[config.mk]
export PLATFORM = asap7
export DESIGN_NAME = hazard_ctrl
export DESIGN_NICKNAME = d
export VERILOG_FILES = /design/src/rtl/hazard_ctrl_pkg.sv /design/src/rtl/hazard_ctrl_hz_div_seq.sv /design/src/rtl/hazard_ctrl.sv
export SDC_FILE = /design/constraint.sdc
export NUM_CORES = 1
export LEC_CHECK = 0
export BUFFER_PORTS_ARGS = -buffer_cell BUFx2_ASAP7_75t_R
export CORE_ASPECT_RATIO = 1.4
export CORE_MARGIN = 1.2
export CORE_UTILIZATION = 44
export CORNER = BC
export DETAILED_ROUTE_END_ITERATION = 8
export HOLD_SLACK_MARGIN = 15.0
export PLACE_DENSITY = 0.95
export SYNTH_ARGS = -nofsm -noshare
export SYNTH_HDL_FRONTEND = slang
export SYNTH_SLANG_ARGS = --single-unit
[constraint.sdc]
# times in ps, capacitances in fF
create_clock -name clk -period 370 [get_ports clk]
set_input_delay 55.5 -clock clk [delete_from_list [all_inputs] [get_ports clk]]
set_output_delay 55.5 -clock clk [all_outputs]
set_load 1 [all_outputs]
[src/rtl/hazard_ctrl_pkg.sv]
// Shared types and constants for the pipeline hazard controller.
// Holds the divide-sequencer state encoding, the register address width
// and a small helper used by the load-use comparator.
package hazard_ctrl_pkg;

  localparam int REG_ADDR_BITS = 5;

  typedef enum logic [1:0] {
    HZ_IDLE     = 2'd0,
    HZ_DIV_RUN  = 2'd1,
    HZ_DIV_DONE = 2'd2
  } hz_state_e;

  // True when an ID source operand is read and names the given EXE destination.
  function automatic logic src_hits(input logic uses,
                                    input logic [REG_ADDR_BITS-1:0] rs,
                                    input logic [REG_ADDR_BITS-1:0] rd);
    return uses & (rs == rd);
  endfunction

endpackage

[src/rtl/hazard_ctrl_hz_div_seq.sv]
// hz_div_seq: multi-cycle divide sequencer.
// A divide seen in EXE while idle fires a one-cycle div_start, then the
// pipeline is held for DIV_CYCLES further cycles while the down-counter
// runs out, followed by exactly one div_done cycle in which all holds drop.
// div_busy covers the entry cycle and every RUN cycle.
// All outputs are forced low while nrst is low so the pipeline sees a clean
// idle controller during reset, even before the synchronous reset edge.
module hz_div_seq
  import hazard_ctrl_pkg::*;
#(
  parameter int DIV_CYCLES = 34
) (
  input  logic       clk,
  input  logic       nrst,
  input  logic       exe_is_div,
  output logic       div_start,
  output logic       div_done,
  output logic       div_busy,
  output logic [1:0] state_o
);

  localparam int CW = (DIV_CYCLES > 2) ? $clog2(DIV_CYCLES) : 1;
  localparam logic [CW-1:0] CNT_LOAD = CW'(DIV_CYCLES - 1);

  hz_state_e     state_q, state_d;
  logic [CW-1:0] cnt_q, cnt_d;
  logic          start_c, done_c, busy_c;

  // State register and down-counter; synchronous active-low reset.
  always_ff @(posedge clk) begin
    if (!nrst) begin
      state_q <= HZ_IDLE;
      cnt_q   <= '0;
    end else begin
      state_q <= state_d;
      cnt_q   <= cnt_d;
    end
  end

  // Next-state, counter update and raw sequencer outputs.
  always_comb begin
    state_d = state_q;
    cnt_d   = cnt_q;
    start_c = 1'b0;
    done_c  = 1'b0;
    busy_c  = 1'b0;
    case (state_q)
      HZ_IDLE: begin
        if (exe_is_div) begin
          start_c = 1'b1;
          busy_c  = 1'b1;
          cnt_d   = CNT_LOAD;
          state_d = HZ_DIV_RUN;
        end
      end
      HZ_DIV_RUN: begin
        busy_c = 1'b1;
        if (cnt_q == '0) begin
          state_d = HZ_DIV_DONE;
        end else begin
          cnt_d = cnt_q - CW'(1);
        end
      end
      HZ_DIV_DONE: begin
        // The divide leaves EXE this cycle; a divide now in EXE is the
        // previous one and must not restart the sequence.
        done_c  = 1'b1;
        state_d = HZ_IDLE;
      end
      default: begin
        state_d = HZ_IDLE;
      end
    endcase
  end

  assign div_start = nrst & start_c;
  assign div_done  = nrst & done_c;
  assign div_busy  = nrst & busy_c;
  assign state_o   = state_q;

endmodule

[src/rtl/hazard_ctrl.sv]
// hazard_ctrl: stall/flush generator for the 5-stage RV32IMC pipeline.
// Resolves, in priority order: multi-cycle divide in EXE (hz_div_seq),
// load-use between EXE load and ID consumer (one bubble), and taken
// branch/jump resolved in ID (flush IF/ID). All controls are combinational
// from inputs and registered sequencer state.
// Optional build macro HAZARD_PERF_CNT_EN adds saturating stall/flush
// performance counters; without it both counter ports are tied to 0.
// dbg_state exposes the divide sequencer state for observation.
module hazard_ctrl
  import hazard_ctrl_pkg::*;
#(
  parameter int DIV_CYCLES = 34,
  parameter int CNT_WIDTH  = 32
) (
  input  logic                     clk,
  input  logic                     nrst,
  input  logic [REG_ADDR_BITS-1:0] id_rs1,
  input  logic [REG_ADDR_BITS-1:0] id_rs2,
  input  logic                     id_uses_rs1,
  input  logic                     id_uses_rs2,
  input  logic                     id_branch_taken,
  input  logic [REG_ADDR_BITS-1:0] exe_rd,
  input  logic                     exe_is_load,
  input  logic                     exe_is_div,
  output logic                     pc_stall,
  output logic                     if_id_stall,
  output logic                     if_id_flush,
  output logic                     id_exe_stall,
  output logic                     id_exe_flush,
  output logic                     exe_mem_flush,
  output logic                     div_start,
  output logic                     div_done,
  output logic [CNT_WIDTH-1:0]     stall_cnt,
  output logic [CNT_WIDTH-1:0]     flush_cnt,
  output logic [1:0]               dbg_state
);

  logic div_busy;
  logic load_use;
  logic src_hit;

  hz_div_seq #(
    .DIV_CYCLES(DIV_CYCLES)
  ) u_div_seq (
    .clk       (clk),
    .nrst      (nrst),
    .exe_is_div(exe_is_div),
    .div_start (div_start),
    .div_done  (div_done),
    .div_busy  (div_busy),
    .state_o   (dbg_state)
  );

  // Load-use detection; only meaningful when idle and no divide is entering.
  always_comb begin
    src_hit  = src_hits(id_uses_rs1, id_rs1, exe_rd) |
               src_hits(id_uses_rs2, id_rs2, exe_rd);
    load_use = nrst & (dbg_state == HZ_IDLE) & ~div_busy &
               exe_is_load & (exe_rd != '0) & src_hit;
  end

  // Stall/flush fan-out. A divide freezes everything up to EXE and feeds
  // bubbles into MEM; a load-use holds PC and IF/ID and bubbles EXE. A taken
  // branch only flushes IF/ID when nothing is stalling, since ID operands
  // are not final while held.
  always_comb begin
    pc_stall      = div_busy | load_use;
    if_id_stall   = div_busy | load_use;
    id_exe_stall  = div_busy;
    id_exe_flush  = load_use;
    exe_mem_flush = div_busy;
    if_id_flush   = nrst & id_branch_taken & ~div_busy & ~load_use;
  end

`ifdef HAZARD_PERF_CNT_EN
  logic [CNT_WIDTH-1:0] stall_cnt_q;
  logic [CNT_WIDTH-1:0] flush_cnt_q;

  // Saturating event counters, cleared by reset.
  always_ff @(posedge clk) begin
    if (!nrst) begin
      stall_cnt_q <= '0;
      flush_cnt_q <= '0;
    end else begin
      if (pc_stall && (stall_cnt_q != '1)) begin
        stall_cnt_q <= stall_cnt_q + CNT_WIDTH'(1);
      end
      if (if_id_flush && (flush_cnt_q != '1)) begin
        flush_cnt_q <= flush_cnt_q + CNT_WIDTH'(1);
      end
    end
  end

  assign stall_cnt = stall_cnt_q;
  assign flush_cnt = flush_cnt_q;
`else
  assign stall_cnt = '0;
  assign flush_cnt = '0;
`endif

endmodule

# Word-level counts from Yosys, hierarchy flattened
# Index checks and enable logic that the tools add are counted.
[totals]
mem_bits_ro = 0
ram_bits = 0
latch_bits = 0
out_inout_bits = 74
wordCells = 43
regBits = 8
n_memories = 0
in_bits = 22
[classes]
n_reduce_logical = 6
n_lt_le_gt_ge = 0
n_mux = 10
div = 0
shifts = 0
multipliers = 0
add_sub_neg = 1
n_eq_ne = 7
n_bitwise = 17
[ops]
columns = ["op", "count"]
rows = [
  ["1-bit AND", 13],
  ["6-bit 2-to-1 mux", 2],
  ["6-bit case mux with 2 select lines", 1],
  ["5-bit == test", 2],
  ["6-bit zero test", 1],
  ["6-bit by 1-bit subtractor with 6-bit output (second input constant)", 1],
  ["5-bit nonzero test", 1],
  ["2-bit 2-to-1 mux", 2],
  ["2-bit != test (second input constant)", 2],
  ["2-bit case mux with 2 select lines", 1],
  ["1-bit 2-to-1 mux", 3],
  ["3-bit AND reduction", 1],
  ["2-bit by 1-bit == test with 1-bit output (second input constant)", 1],
  ["2-bit == test (second input constant)", 1],
  ["2-bit zero test", 1],
  ["2-bit by 1-bit != test with 1-bit output (second input constant)", 1],
  ["1-bit inverter", 2],
  ["1-bit OR", 2],
  ["1-bit case mux with 2 select lines", 1],
  ["2-bit AND reduction", 1],
  ["2-bit nonzero test", 1],
]

# Longest topological paths before layout
# Gate-level depths: netlist of run 1.
[logic_depth]
ltp_word = 10
depth_mapped = 7
ltp_nobuf = 5

# Cells and area by module
# A second synthesis of run 1 with hierarchy kept.
[unflattened]
cells_unflattened = 144
hier_area_um2 = 14.288
[by_module_without_submodules]
columns = ["module", "seq_area_each_um2", "area_per_inst_um2", "cells_each", "instances"]
rows = [
  ["hazard_ctrl", 0.000, 7.800, 90, 1],
  ["hz_div_seq", 2.333, 6.488, 54, 1],
]

# Worst setup path after synthesis of run 1
# No wires, ideal clock.
[synth_path]
path_type = "in2out"
from = "input port exe_rd[0]"
to = "output port pc_stall"
t_required_ps = 314.5
arrival_time_ps = 172.6
slack_ps = 141.9
cell_stages = 7
path_buffers = 2
cell_sequence = "XNOR2x2 > AND4x1 > AND3x1 > OA211x2 > BUFx3 > OR2x2 > BUFx2"
[synth_via]
elab_chain_len = 5
word_cells_on_any_way = 9
classes_between = "eq/ne: 2; bitwise: 6; reduce/logical: 1"
[synth_lines]
columns = ["item", "line_no", "text"]
rows = [
  ["start, declared", "hazard_ctrl.sv:22", "input logic [REG_ADDR_BITS-1:0] exe_rd,"],
  ["5-bit == test", "hazard_ctrl_pkg.sv:18", "return uses & (rs == rd);"],
  ["1-bit AND", "hazard_ctrl_pkg.sv:18", ""],
  ["1-bit OR", "hazard_ctrl.sv:56", "src_hit = src_hits(id_uses_rs1, id_rs1, exe_rd) |"],
  ["1-bit AND *", "hazard_ctrl.sv:59", "exe_is_load & (exe_rd != '0) & src_hit;"],
  ["net id_exe_flush", "hazard_ctrl.sv:29", "output logic id_exe_flush,"],
  ["1-bit OR *", "-", ""],
  ["end, declared", "hazard_ctrl.sv:25", "output logic pc_stall,"],
]
# The timed path passes the listed nets; every way through them passes the cells marked *.

# Worst setup path in the final report of run 1
[layout_path]
from = "input port exe_rd[0]"
to = "output port if_id_stall"
[layout_via]
elab_chain_len = 5
word_cells_on_any_way = 9
classes_between = "eq/ne: 2; bitwise: 6; reduce/logical: 1"
[layout_lines]
columns = ["item", "line_no", "text"]
rows = [
  ["5-bit == test", "hazard_ctrl_pkg.sv:18", ""],
  ["1-bit AND", "hazard_ctrl_pkg.sv:18", ""],
  ["1-bit OR", "hazard_ctrl.sv:56", ""],
  ["1-bit AND *", "hazard_ctrl.sv:59", ""],
  ["1-bit OR *", "hazard_ctrl.sv:68", "if_id_stall = div_busy | load_use;"],
  ["end, declared", "hazard_ctrl.sv:26", "output logic if_id_stall,"],
]
# Mark *: on every way between the ends. The rest lies on a longest branch, timed or not.

==> metrics.md, run 1 <==
| Metric | Value |
|---|---|
| Status | finished, final reports clean |
| Worst-skew pair later-pin latency | 28 ps |
| Global-route total usage across every layer | 5.482% |
| Standard-cell row count | 24 |
| Count leader, synth | BUFx2 |
| Setup TNS | 0 ps |
| Mean routed wirelength per cell | 1.356 um |
| Number of search-and-repair iterations in the first detailed-routing pass | 2 |
| Vias post-DR | 1013 |
| Total setup buffers inserted after CTS | 0 |
| CTS HTree Levels | 1 |
| Standard cell core area | 30.79 sq um |
| Die Y | 9.149 um |
| Total half-perimeter wirelength after legalization and detailed placement | 274.6 um |
| Maximum buffer depth of the clock tree | 2 |
| Chip Width | 7.221 um |
| Maximum number of pins on one net before global-route repair | 10 |
| Via count of the first global-routing pass | 1134 |
| Global-route congestion overflow total | 0 |
| Buffers added on ports | 31 |
| Global-route wire length before repair | 474 um |
| Max-capacitance violation count | 0 |
| Final max-slew violation count | 0 |
| Filler instances | 171 |
| Number of unique standard cell types used by synthesis | 26 |
| Total DRC errors in the routed layout | 0 |
| Area growth from synthesis to layout | 8.958% |
| Critical setup path kind | in -> out |
| Drt total wl | 297 um |
| Final weighted congestion in routability-driven placement | 0.4818 |
| Final period utilization | 64.27% |
| Starting Density | 46.50% |
| Critical path endpoint category | output port |
| Slew Limit Headroom | 83.51% |
| CTS Buf Count | 3 |
| Number of failing setup endpoints in the final timing report | 0 |
| Register clock-pin slew on the reported worst setup and hold paths | 12 ps |
| Share of synthesized area occupied by flip-flops and latches | 16.29% |
| Cell chosen for the clock root | BUFx2 |
| Count of clock tree sinks | 8 |
| Total of hold buffers inserted after clock tree synthesis | 0 |
| Endpoint required time on the critical path | 315 ps |
| Data arrival time of the worst path | 182 ps |
| Worst R2R Path Depth | 5 |
| Post-Route Skew | 1.235 ps |
| Syn Std Cell Area | 14.32 sq um |
| Maximum vdd drop | 3268 uV |
| Synthesized area per cell | 0.09807 sq um |
| Placement-stage cell area | 15.38 sq um |
| Finished Cell Area | 15.60 sq um |
| Slowest cell on crit path | OA211x2 |
| Cell type with the highest aggregate area in the netlist | BUFx2 |
| # nets final | 195 |
| Hold path cells | 2 |
| I/O pin total | 96 |
| Detail Route Antenna Nets | 0 |
| TritonCTS clock tree | done |
| Static leakage | 0.007836 uW |
| Leading cell types by total area after synthesis | BUFx2 (35%), DFFHQNx1 (16%), XNOR2x2 (9.0%), OAI22x1 (4.1%), AND3x1 (3.7%) |
| Proportion of synthesized flip-flops having asynchronous set or reset | 0% |
| Worst min-delay path category | reg -> reg |
| Floorplan die area | 66.06 sq um |
| Ranking of synthesized cells by instance count | BUFx2 (69), INVx1 (10), DFFHQNx1 (8), XNOR2x2 (8), AND3x1 (6) |
| CP max FO | 3 |
| Number of warning messages in the yosys log | 1 |
| Longest individual stage delay on the worst path | 22 ps |
| Synthesized netlist cell count | 146 |
| DR iter-0 viols | 22 |
| Cell-by-cell listing of the critical path | BUFx2 -> XNOR2x2 -> AND4x1 -> AND3x1 -> OA211x2 -> OR2x2 -> BUFx2 |
| ANT cells | 0 |
| Upper clock frequency limit | 4.205 GHz |
| Number of cells upsized or downsized after cts | 0 |
| Cell Pwr Density | 8250 nW/um^2 |
| Fin crit period | 237.8 ps |
| RSZ-0062 raised after global routing | no |
| Worst-margin pin slew | 52.78 ps |
| Yosys top cell area share | 35.13% |
| Number of hold-slack violations in the final timing report | 0 |
| Post-synthesis register bit count | 8 |
| Vias/cell | 4.626 |
| Kind of launch point of the worst setup path | input pin |
| Critical Path Most Common Cell | BUFx2 |
| Top flip-flop cell by instance count after synthesis | DFFHQNx1 |
| Share of cells above drive strength 1 | 35.09% |
-- power by group --
group / switching (uW) / internal, uW / leakage, uW / total (uW)
registers: 6.50 / 39.6 / 0.00130 / 46.1
clock network: 11.6 / 10.9 / 0.000130 / 22.4
logic: 30.3 / 29.9 / 0.00641 / 60.1
-- path summary, 6_finish.rpt --
| kind | startpoint | end | slack [ps] |
|---|---|---|---|
| hold reg to reg | u_div_seq.cnt_q[3]$_SDFFE_PN0P_ | u_div_seq.cnt_q[3]$_SDFFE_PN0P_ | 48 |
| setup / recovery | exe_rd[0] | if_id_stall | 132 |
| hold / removal | u_div_seq.cnt_q[3]$_SDFFE_PN0P_ | u_div_seq.cnt_q[3]$_SDFFE_PN0P_ | 48 |
| setup reg to reg | u_div_seq.cnt_q[0]$_SDFFE_PN0P_ | u_div_seq.cnt_q[1]$_SDFFE_PN0P_ | 194 |
-- per-layer routing --
metal	vias up	GRT usage [%]	wire (um)
M7	-	0	0
M6	0	0	0
M5	0	3.765	39
M4	55	5.491	50
M3	110	9.954	127
M2	460	8.082	79
M1	388	-	-
-- cells by family (layout without fill, tap and decap cells) --
family,after synthesis,after routing,synth area share (%)
buffers and inverters,83,45,40.94
AOI/OAI and AO/OA,17,17,13.54
other,1,64,0.3055
DFF,8,8,16.29
and+or+nand+nor,28,28,18.74
xor gates and xnor gates,9,9,10.18
-- registers in the layout (all words and copies together), names as in the netlist --
register,cells
u_div_seq.cnt_q,6
u_div_seq.state_o,2
-- per-stage QoR --
step	hold slack, ps	power [uW]	cells	setup WS, ps	util, %
after global routing	51.13	134.6	219	127.8	50.66
after CTS	48.71	128.4	219	131.7	50.66
after floorplan	46.18	112.9	209	141.9	-
after global placement	47.95	106.0	216	133.5	49.95
after detailed placement	48.23	106.5	216	131.9	49.95
final	48.13	128.7	219	132.2	50.66
-- worst max-delay path: cells and delay by family --
| kind | cells | cell delay, ps |
|---|---|---|
| xor+xnor | 1 | 21 |
| buf+inv | 2 | 28 |
| compound gates | 1 | 22 |
| simple gates | 3 | 55 |
-- cell type report --
cell class              count  area (sq um)  area share (%)
well taps                  48         1.400           8.972
clock buffers               3        0.2187           1.402
multi-input cells          54         6.080           38.97
repair buffers             31         2.260           14.49
flip-flops and latches      8         2.333           14.95
inverters                  11        0.5103           3.271
tie cells                  64         2.799           17.94
-- cell usage in the layout, fill, tap and decap left out, types with 2 or more instances in the layout --
cell,Yosys,layout
AND4x1,5,5
NOR2x1,3,3
AO21x1,2,2
TIELOx1,1,64
BUFx2,69,34
AND3x1,6,6
AO21x2,4,4
OA211x2,3,3
NAND2x1,3,3
XNOR2x2,8,8
OA21x2,3,3
INVx1,10,10
AND2x2,4,4
OR2x2,2,2
OAI22x1,4,4
DFFHQNx1,8,8
No activity file was read; power rests on OpenSTA's default activity.
==> run 2, diff against run 1 <==
--- a/config.mk
+++ b/config.mk
@@ -5,14 +5,15 @@
 export SDC_FILE = /design/constraint.sdc
 export NUM_CORES = 1
 export LEC_CHECK = 0
+export ABC_AREA = 1
 export BUFFER_PORTS_ARGS = -buffer_cell BUFx2_ASAP7_75t_R
 export CORE_ASPECT_RATIO = 1.4
 export CORE_MARGIN = 1.2
-export CORE_UTILIZATION = 44
+export CORE_UTILIZATION = 43
 export CORNER = BC
 export DETAILED_ROUTE_END_ITERATION = 8
 export HOLD_SLACK_MARGIN = 15.0
-export PLACE_DENSITY = 0.95
+export PLACE_DENSITY = 0.92
 export SYNTH_ARGS = -nofsm -noshare
 export SYNTH_HDL_FRONTEND = slang
 export SYNTH_SLANG_ARGS = --single-unit
==> constraint.sdc (replaced) <==
# times in ps, capacitances in fF
create_clock -name clk -period 230 [get_ports clk]
set_input_delay 34.5 -clock clk [delete_from_list [all_inputs] [get_ports clk]]
set_output_delay 34.5 -clock clk [all_outputs]
set_load 1 [all_outputs]
==> run 2 against run 1 <==
  * Hold slack worse by 23 ps
  * Global-route usage is 0.55 points lower
  * Largest cell class unchanged
  * Wire length is 6.1% higher
  * Sequential share of layout area is 2.6 points lower
  * Synthesized area is 20% higher
  * Count of clock-buffer cells in the layout stayed put
  * First-iteration DRC count is 73% lower
  * Via count is 9.3% higher
==> metrics.md, run 2 <==
| Metric | Value |
|---|---|
| Drt total wl | 315 um (was 297 um) |
| Top flip-flop cell by instance count after synthesis | DFFHQNx1 (unchanged) |
| Share of power burned in combinational logic | 50.2% (was 46.7%) |
| Int Pwr | 123.6 uW (was 80.40 uW) |
| Worst Setup Slack, final | 20.50 ps (was 132.2 ps) |
| Mean routed wirelength per cell | 1.275 um (was 1.356 um) |
| Most frequent standard cell in the layout excluding fill and tap cells | TIELOx1 (unchanged) |
| Maximum number of pins on one net before global-route repair | 8 (was 10) |
| Slew Limit Headroom | 79.95% (was 83.51%) |
| Final Power | 216.8 uW (was 128.7 uW) |
| Via count of the first global-routing pass | 1230 (was 1134) |
| Maximum buffer depth of the clock tree | 2 (unchanged) |
| Standard cell core area | 38.58 sq um (was 30.79 sq um) |
| Chip Width | 7.739 um (was 7.221 um) |
| Synthesized area per cell | 0.1046 sq um (was 0.09807 sq um) |
| Longest individual stage delay on the worst path | 53 ps (was 22 ps) |
| Worst-skew pair later-pin latency | 28 ps (about the same) |
| # nets final | 217 (was 195) |
| CTS HTree Levels | 1 (unchanged) |
| Final period utilization | 91.09% |
| Total half-perimeter wirelength after legalization and detailed placement | 295.4 um (was 274.6 um) |
| Syn Std Cell Area | 17.16 sq um (was 14.32 sq um) |
| Part of the total power dissipated in the clock network | 16.7% (was 17.4%) |
| Endpoint required time on the critical path | 196 ps (was 315 ps) |
| Number of cells upsized or downsized after cts | 0 (unchanged) |
| Share of cells above drive strength 1 | 33.16% (was 35.09%) |
| Number of warning messages in the yosys log | 1 (unchanged) |
| Placement-stage cell area | 18.66 sq um (was 15.38 sq um) |
| Number of search-and-repair iterations in the first detailed-routing pass | 2 (unchanged) |
| Flip-flop count of the largest register, all copies and words added | 6 (unchanged) |
| CP max FO | 5 (was 3) |
| Global-route wire length before repair | 481 um (was 474 um) |
| Total setup buffers inserted after CTS | 0 (unchanged) |
| Number of unique standard cell types used by synthesis | 25 (was 26) |
| Area taken by flip-flops and latches | 2.333 sq um (unchanged) |
| Worst R2R Path Depth | 5 (unchanged) |
| Starting Density | 44.48% (was 46.50%) |
| M3 wire len | 129 um (was 127 um) |
| Net switching power | 93.18 uW (was 48.31 uW) |
| TritonCTS clock tree | done (unchanged) |
| Global-route total usage across every layer | 4.929% (was 5.482%) |
| Count of clock tree sinks | 8 (unchanged) |
| Cell type with the highest aggregate area in the netlist | BUFx2 (unchanged) |
| CTS Buf Count | 3 (unchanged) |
| Cell chosen for the clock root | BUFx2 (unchanged) |
| RSZ-0062 raised after global routing | no (unchanged) |
| M2 routed wirelength after detailed routing | 86 um (was 79 um) |
| Upper clock frequency limit | 4.773 GHz |
| Setup TNS | 0 ps (unchanged) |
| Vias post-DR | 1107 (was 1013) |
| Data arrival time of the worst path | 175 ps (was 182 ps) |
| Count leader, synth | BUFx2 (unchanged) |
| Proportion of synthesized flip-flops having asynchronous set or reset | 0% (unchanged) |
| Vias/cell | 4.482 (was 4.626) |
| Critical setup path kind | reg -> out (was in -> out) |
| Final weighted congestion in routability-driven placement | 0.4651 (was 0.4818) |
| DR iter-0 viols | 6 (was 22) |
| Ranking of synthesized cells by instance count | BUFx2 (67), INVx1 (14), AOI21x1 (9), NOR2x1 (9), OAI21x1 (9) (was BUFx2 (69), INVx1 (10), DFFHQNx1 (8), XNOR2x2 (8), AND3x1 (6)) |
| Final max-slew violation count | 0 (unchanged) |
| Worst-margin pin slew | 64.15 ps (was 52.78 ps) |
| Global-route congestion overflow total | 0 (unchanged) |
| ANT cells | 0 (unchanged) |
| Floorplan die area | 76.42 sq um (was 66.06 sq um) |
| Routed length on M4 | 62 um (was 50 um) |
| Hold path cells | 3 (was 2) |
| Cell-by-cell listing of the critical path | INVx1 -> OR4x1 -> NOR2x1 -> OAI21x1 -> NAND2x1 -> BUFx2 (was BUFx2 -> XNOR2x2 -> AND4x1 -> AND3x1 -> OA211x2 -> OR2x2 -> BUFx2) |
| Die Y | 9.875 um (was 9.149 um) |
| Static leakage | 0.009603 uW (was 0.007836 uW) |
| Finished Cell Area | 18.88 sq um (was 15.60 sq um) |
| Cell Pwr Density | 11480 nW/um^2 (was 8250 nW/um^2) |
| Multi-input gate area | 8.661 sq um (was 6.080 sq um) |
| Leading cell types in the layout, fill and taps excluded | TIELOx1 (64), BUFx2 (34), INVx1 (14) (was TIELOx1 (64), BUFx2 (34), INVx1 (10)) |
| Total of hold buffers inserted after clock tree synthesis | 0 (unchanged) |
| Critical path endpoint category | output port (unchanged) |
| Register clock-pin slew on the reported worst setup and hold paths | 11 ps (was 12 ps) |
| Leading cell types by total area after synthesis | BUFx2 (28%), DFFHQNx1 (14%), XNOR2x2 (6.5%), AOI21x1 (6.1%), OAI21x1 (6.1%) (was BUFx2 (35%), DFFHQNx1 (16%), XNOR2x2 (9.0%), OAI22x1 (4.1%), AND3x1 (3.7%)) |
| Detail Route Antenna Nets | 0 (unchanged) |
| Max-capacitance violation count | 0 (unchanged) |
| Share of synthesized area occupied by flip-flops and latches | 13.59% (was 16.29%) |
| I/O pin total | 96 (unchanged) |
| Post-Route Skew | 1.374 ps (was 1.235 ps) |
| Total DRC errors in the routed layout | 0 (unchanged) |
| Number of hold-slack violations in the final timing report | 0 (unchanged) |
| Filler instances | 219 (was 171) |
| Register ranked first by flip-flop count | u_div_seq.cnt_q (unchanged) |
| Standard-cell row count | 27 (was 24) |
| Switching power share of the total | 42.98% (was 37.53%) |
| Minimum setup slack after placement | 47.66 ps (was 131.9 ps) |
| Yosys top cell area share | 28.46% (was 35.13%) |
| Post-synthesis register bit count | 8 (unchanged) |
| Kind of launch point of the worst setup path | flop (was input pin) |
| Worst min-delay path category | in -> reg (was reg -> reg) |
| Status | finished, final reports clean (unchanged) |
| Synthesized netlist cell count | 164 (was 146) |
| Area growth from synthesis to layout | 10.02% (was 8.958%) |
| Share of total power in sequential cells | 33.1% (was 35.8%) |
| Buffers added on ports | 31 (unchanged) |
| Slowest cell on crit path | DFFHQNx1 (was OA211x2) |
| Maximum vdd drop | 3027 uV (was 3268 uV) |
| Fin crit period | 209.5 ps |
| Number of failing setup endpoints in the final timing report | 0 (unchanged) |
-- run 2: changes by cell type in the layout (fill, tap and decap cells not counted), sizes merged, moves of 3 or more --
cell	delta
AO21	-5
NOR2	+10
XOR2	+3
INV	+7
NAND3	+7
OA211	-3
AOI21	+9
OAI22	-4
AND4	-5
OAI21	+8
-- run 2: power by group through the flow --
| stage | Sequential [uW] | Clock [uW] | Combinational [uW] |
|---|---|---|---|
| final | 71.9 | 36.1 | 109 |
| after global routing | 72.5 | 39.1 | 115 |
| after CTS | 71.9 | 37.0 | 108 |
| after detailed placement | 73.5 | 0 | 108 |
| after global placement | 73.3 | 0 | 107 |
| after floorplan | 70.1 | 0 | 119 |
-- run 2: kinds of logic after synthesis --
logic type             after synthesis  share of synthesized area (%)
AO/OA/AOI/OAI                       23                          15.12
XOR/XNOR                            10                          9.346
buffers and inverters               87                          35.68
flip-flops                           8                          13.59
other                                1                         0.2549
AND/OR/NAND/NOR                     35                          26.00
-- run 2: path summary, 6_finish.rpt --
path / start / slack, ps / end
setup / recovery: u_div_seq.state_o[0]$_SDFFE_PN0P_ / 21 / pc_stall
setup reg to reg: u_div_seq.cnt_q[0]$_SDFFE_PN0P_ / 63 / u_div_seq.cnt_q[0]$_SDFFE_PN0P_
hold / removal: nrst / 25 / u_div_seq.cnt_q[0]$_SDFFE_PN0P_
hold reg to reg: u_div_seq.cnt_q[5]$_SDFFE_PN0P_ / 51 / u_div_seq.state_o[1]$_SDFFE_PN0P_
-- run 2: per-stage QoR --
| step | cells | util, % | hold WS (ps) |
|---|---|---|---|
| 4_1_cts | 247 | 48.94 | 24.38 |
| 6_report | 247 | 48.94 | 24.74 |
| 3_3_place_gp | 244 | 48.37 | 50.46 |
| 3_5_place_dp | 244 | 48.37 | 50.86 |
| 5_1_grt | 247 | 48.94 | 24.26 |
| 2_1_floorplan | 227 | - | 47.67 |
-- run 2: final cells by class --
class	count	area share (%)
multi-input combinational	68	45.87
tie	64	14.83
timing repair buffer	32	12.43
sequential	8	12.36
tap	54	8.340
inverter	18	5.019
clock buffer	3	1.158
-- run 2: critical path, delay by kind of cell, from the launching register on --
family,cells,cell delay (ps)
simple gates,3,53
buf+inv,2,28
compound gates,1,13
flops,1,53
-- run 2: per-layer routing --
layer / global-route usage, % / share of wire, %
M4: 4.039 / 20
M6: 0 / 0
M5: 3.834 / 12
M2: 7.998 / 27
M7: 0 / 0
M3: 8.708 / 41
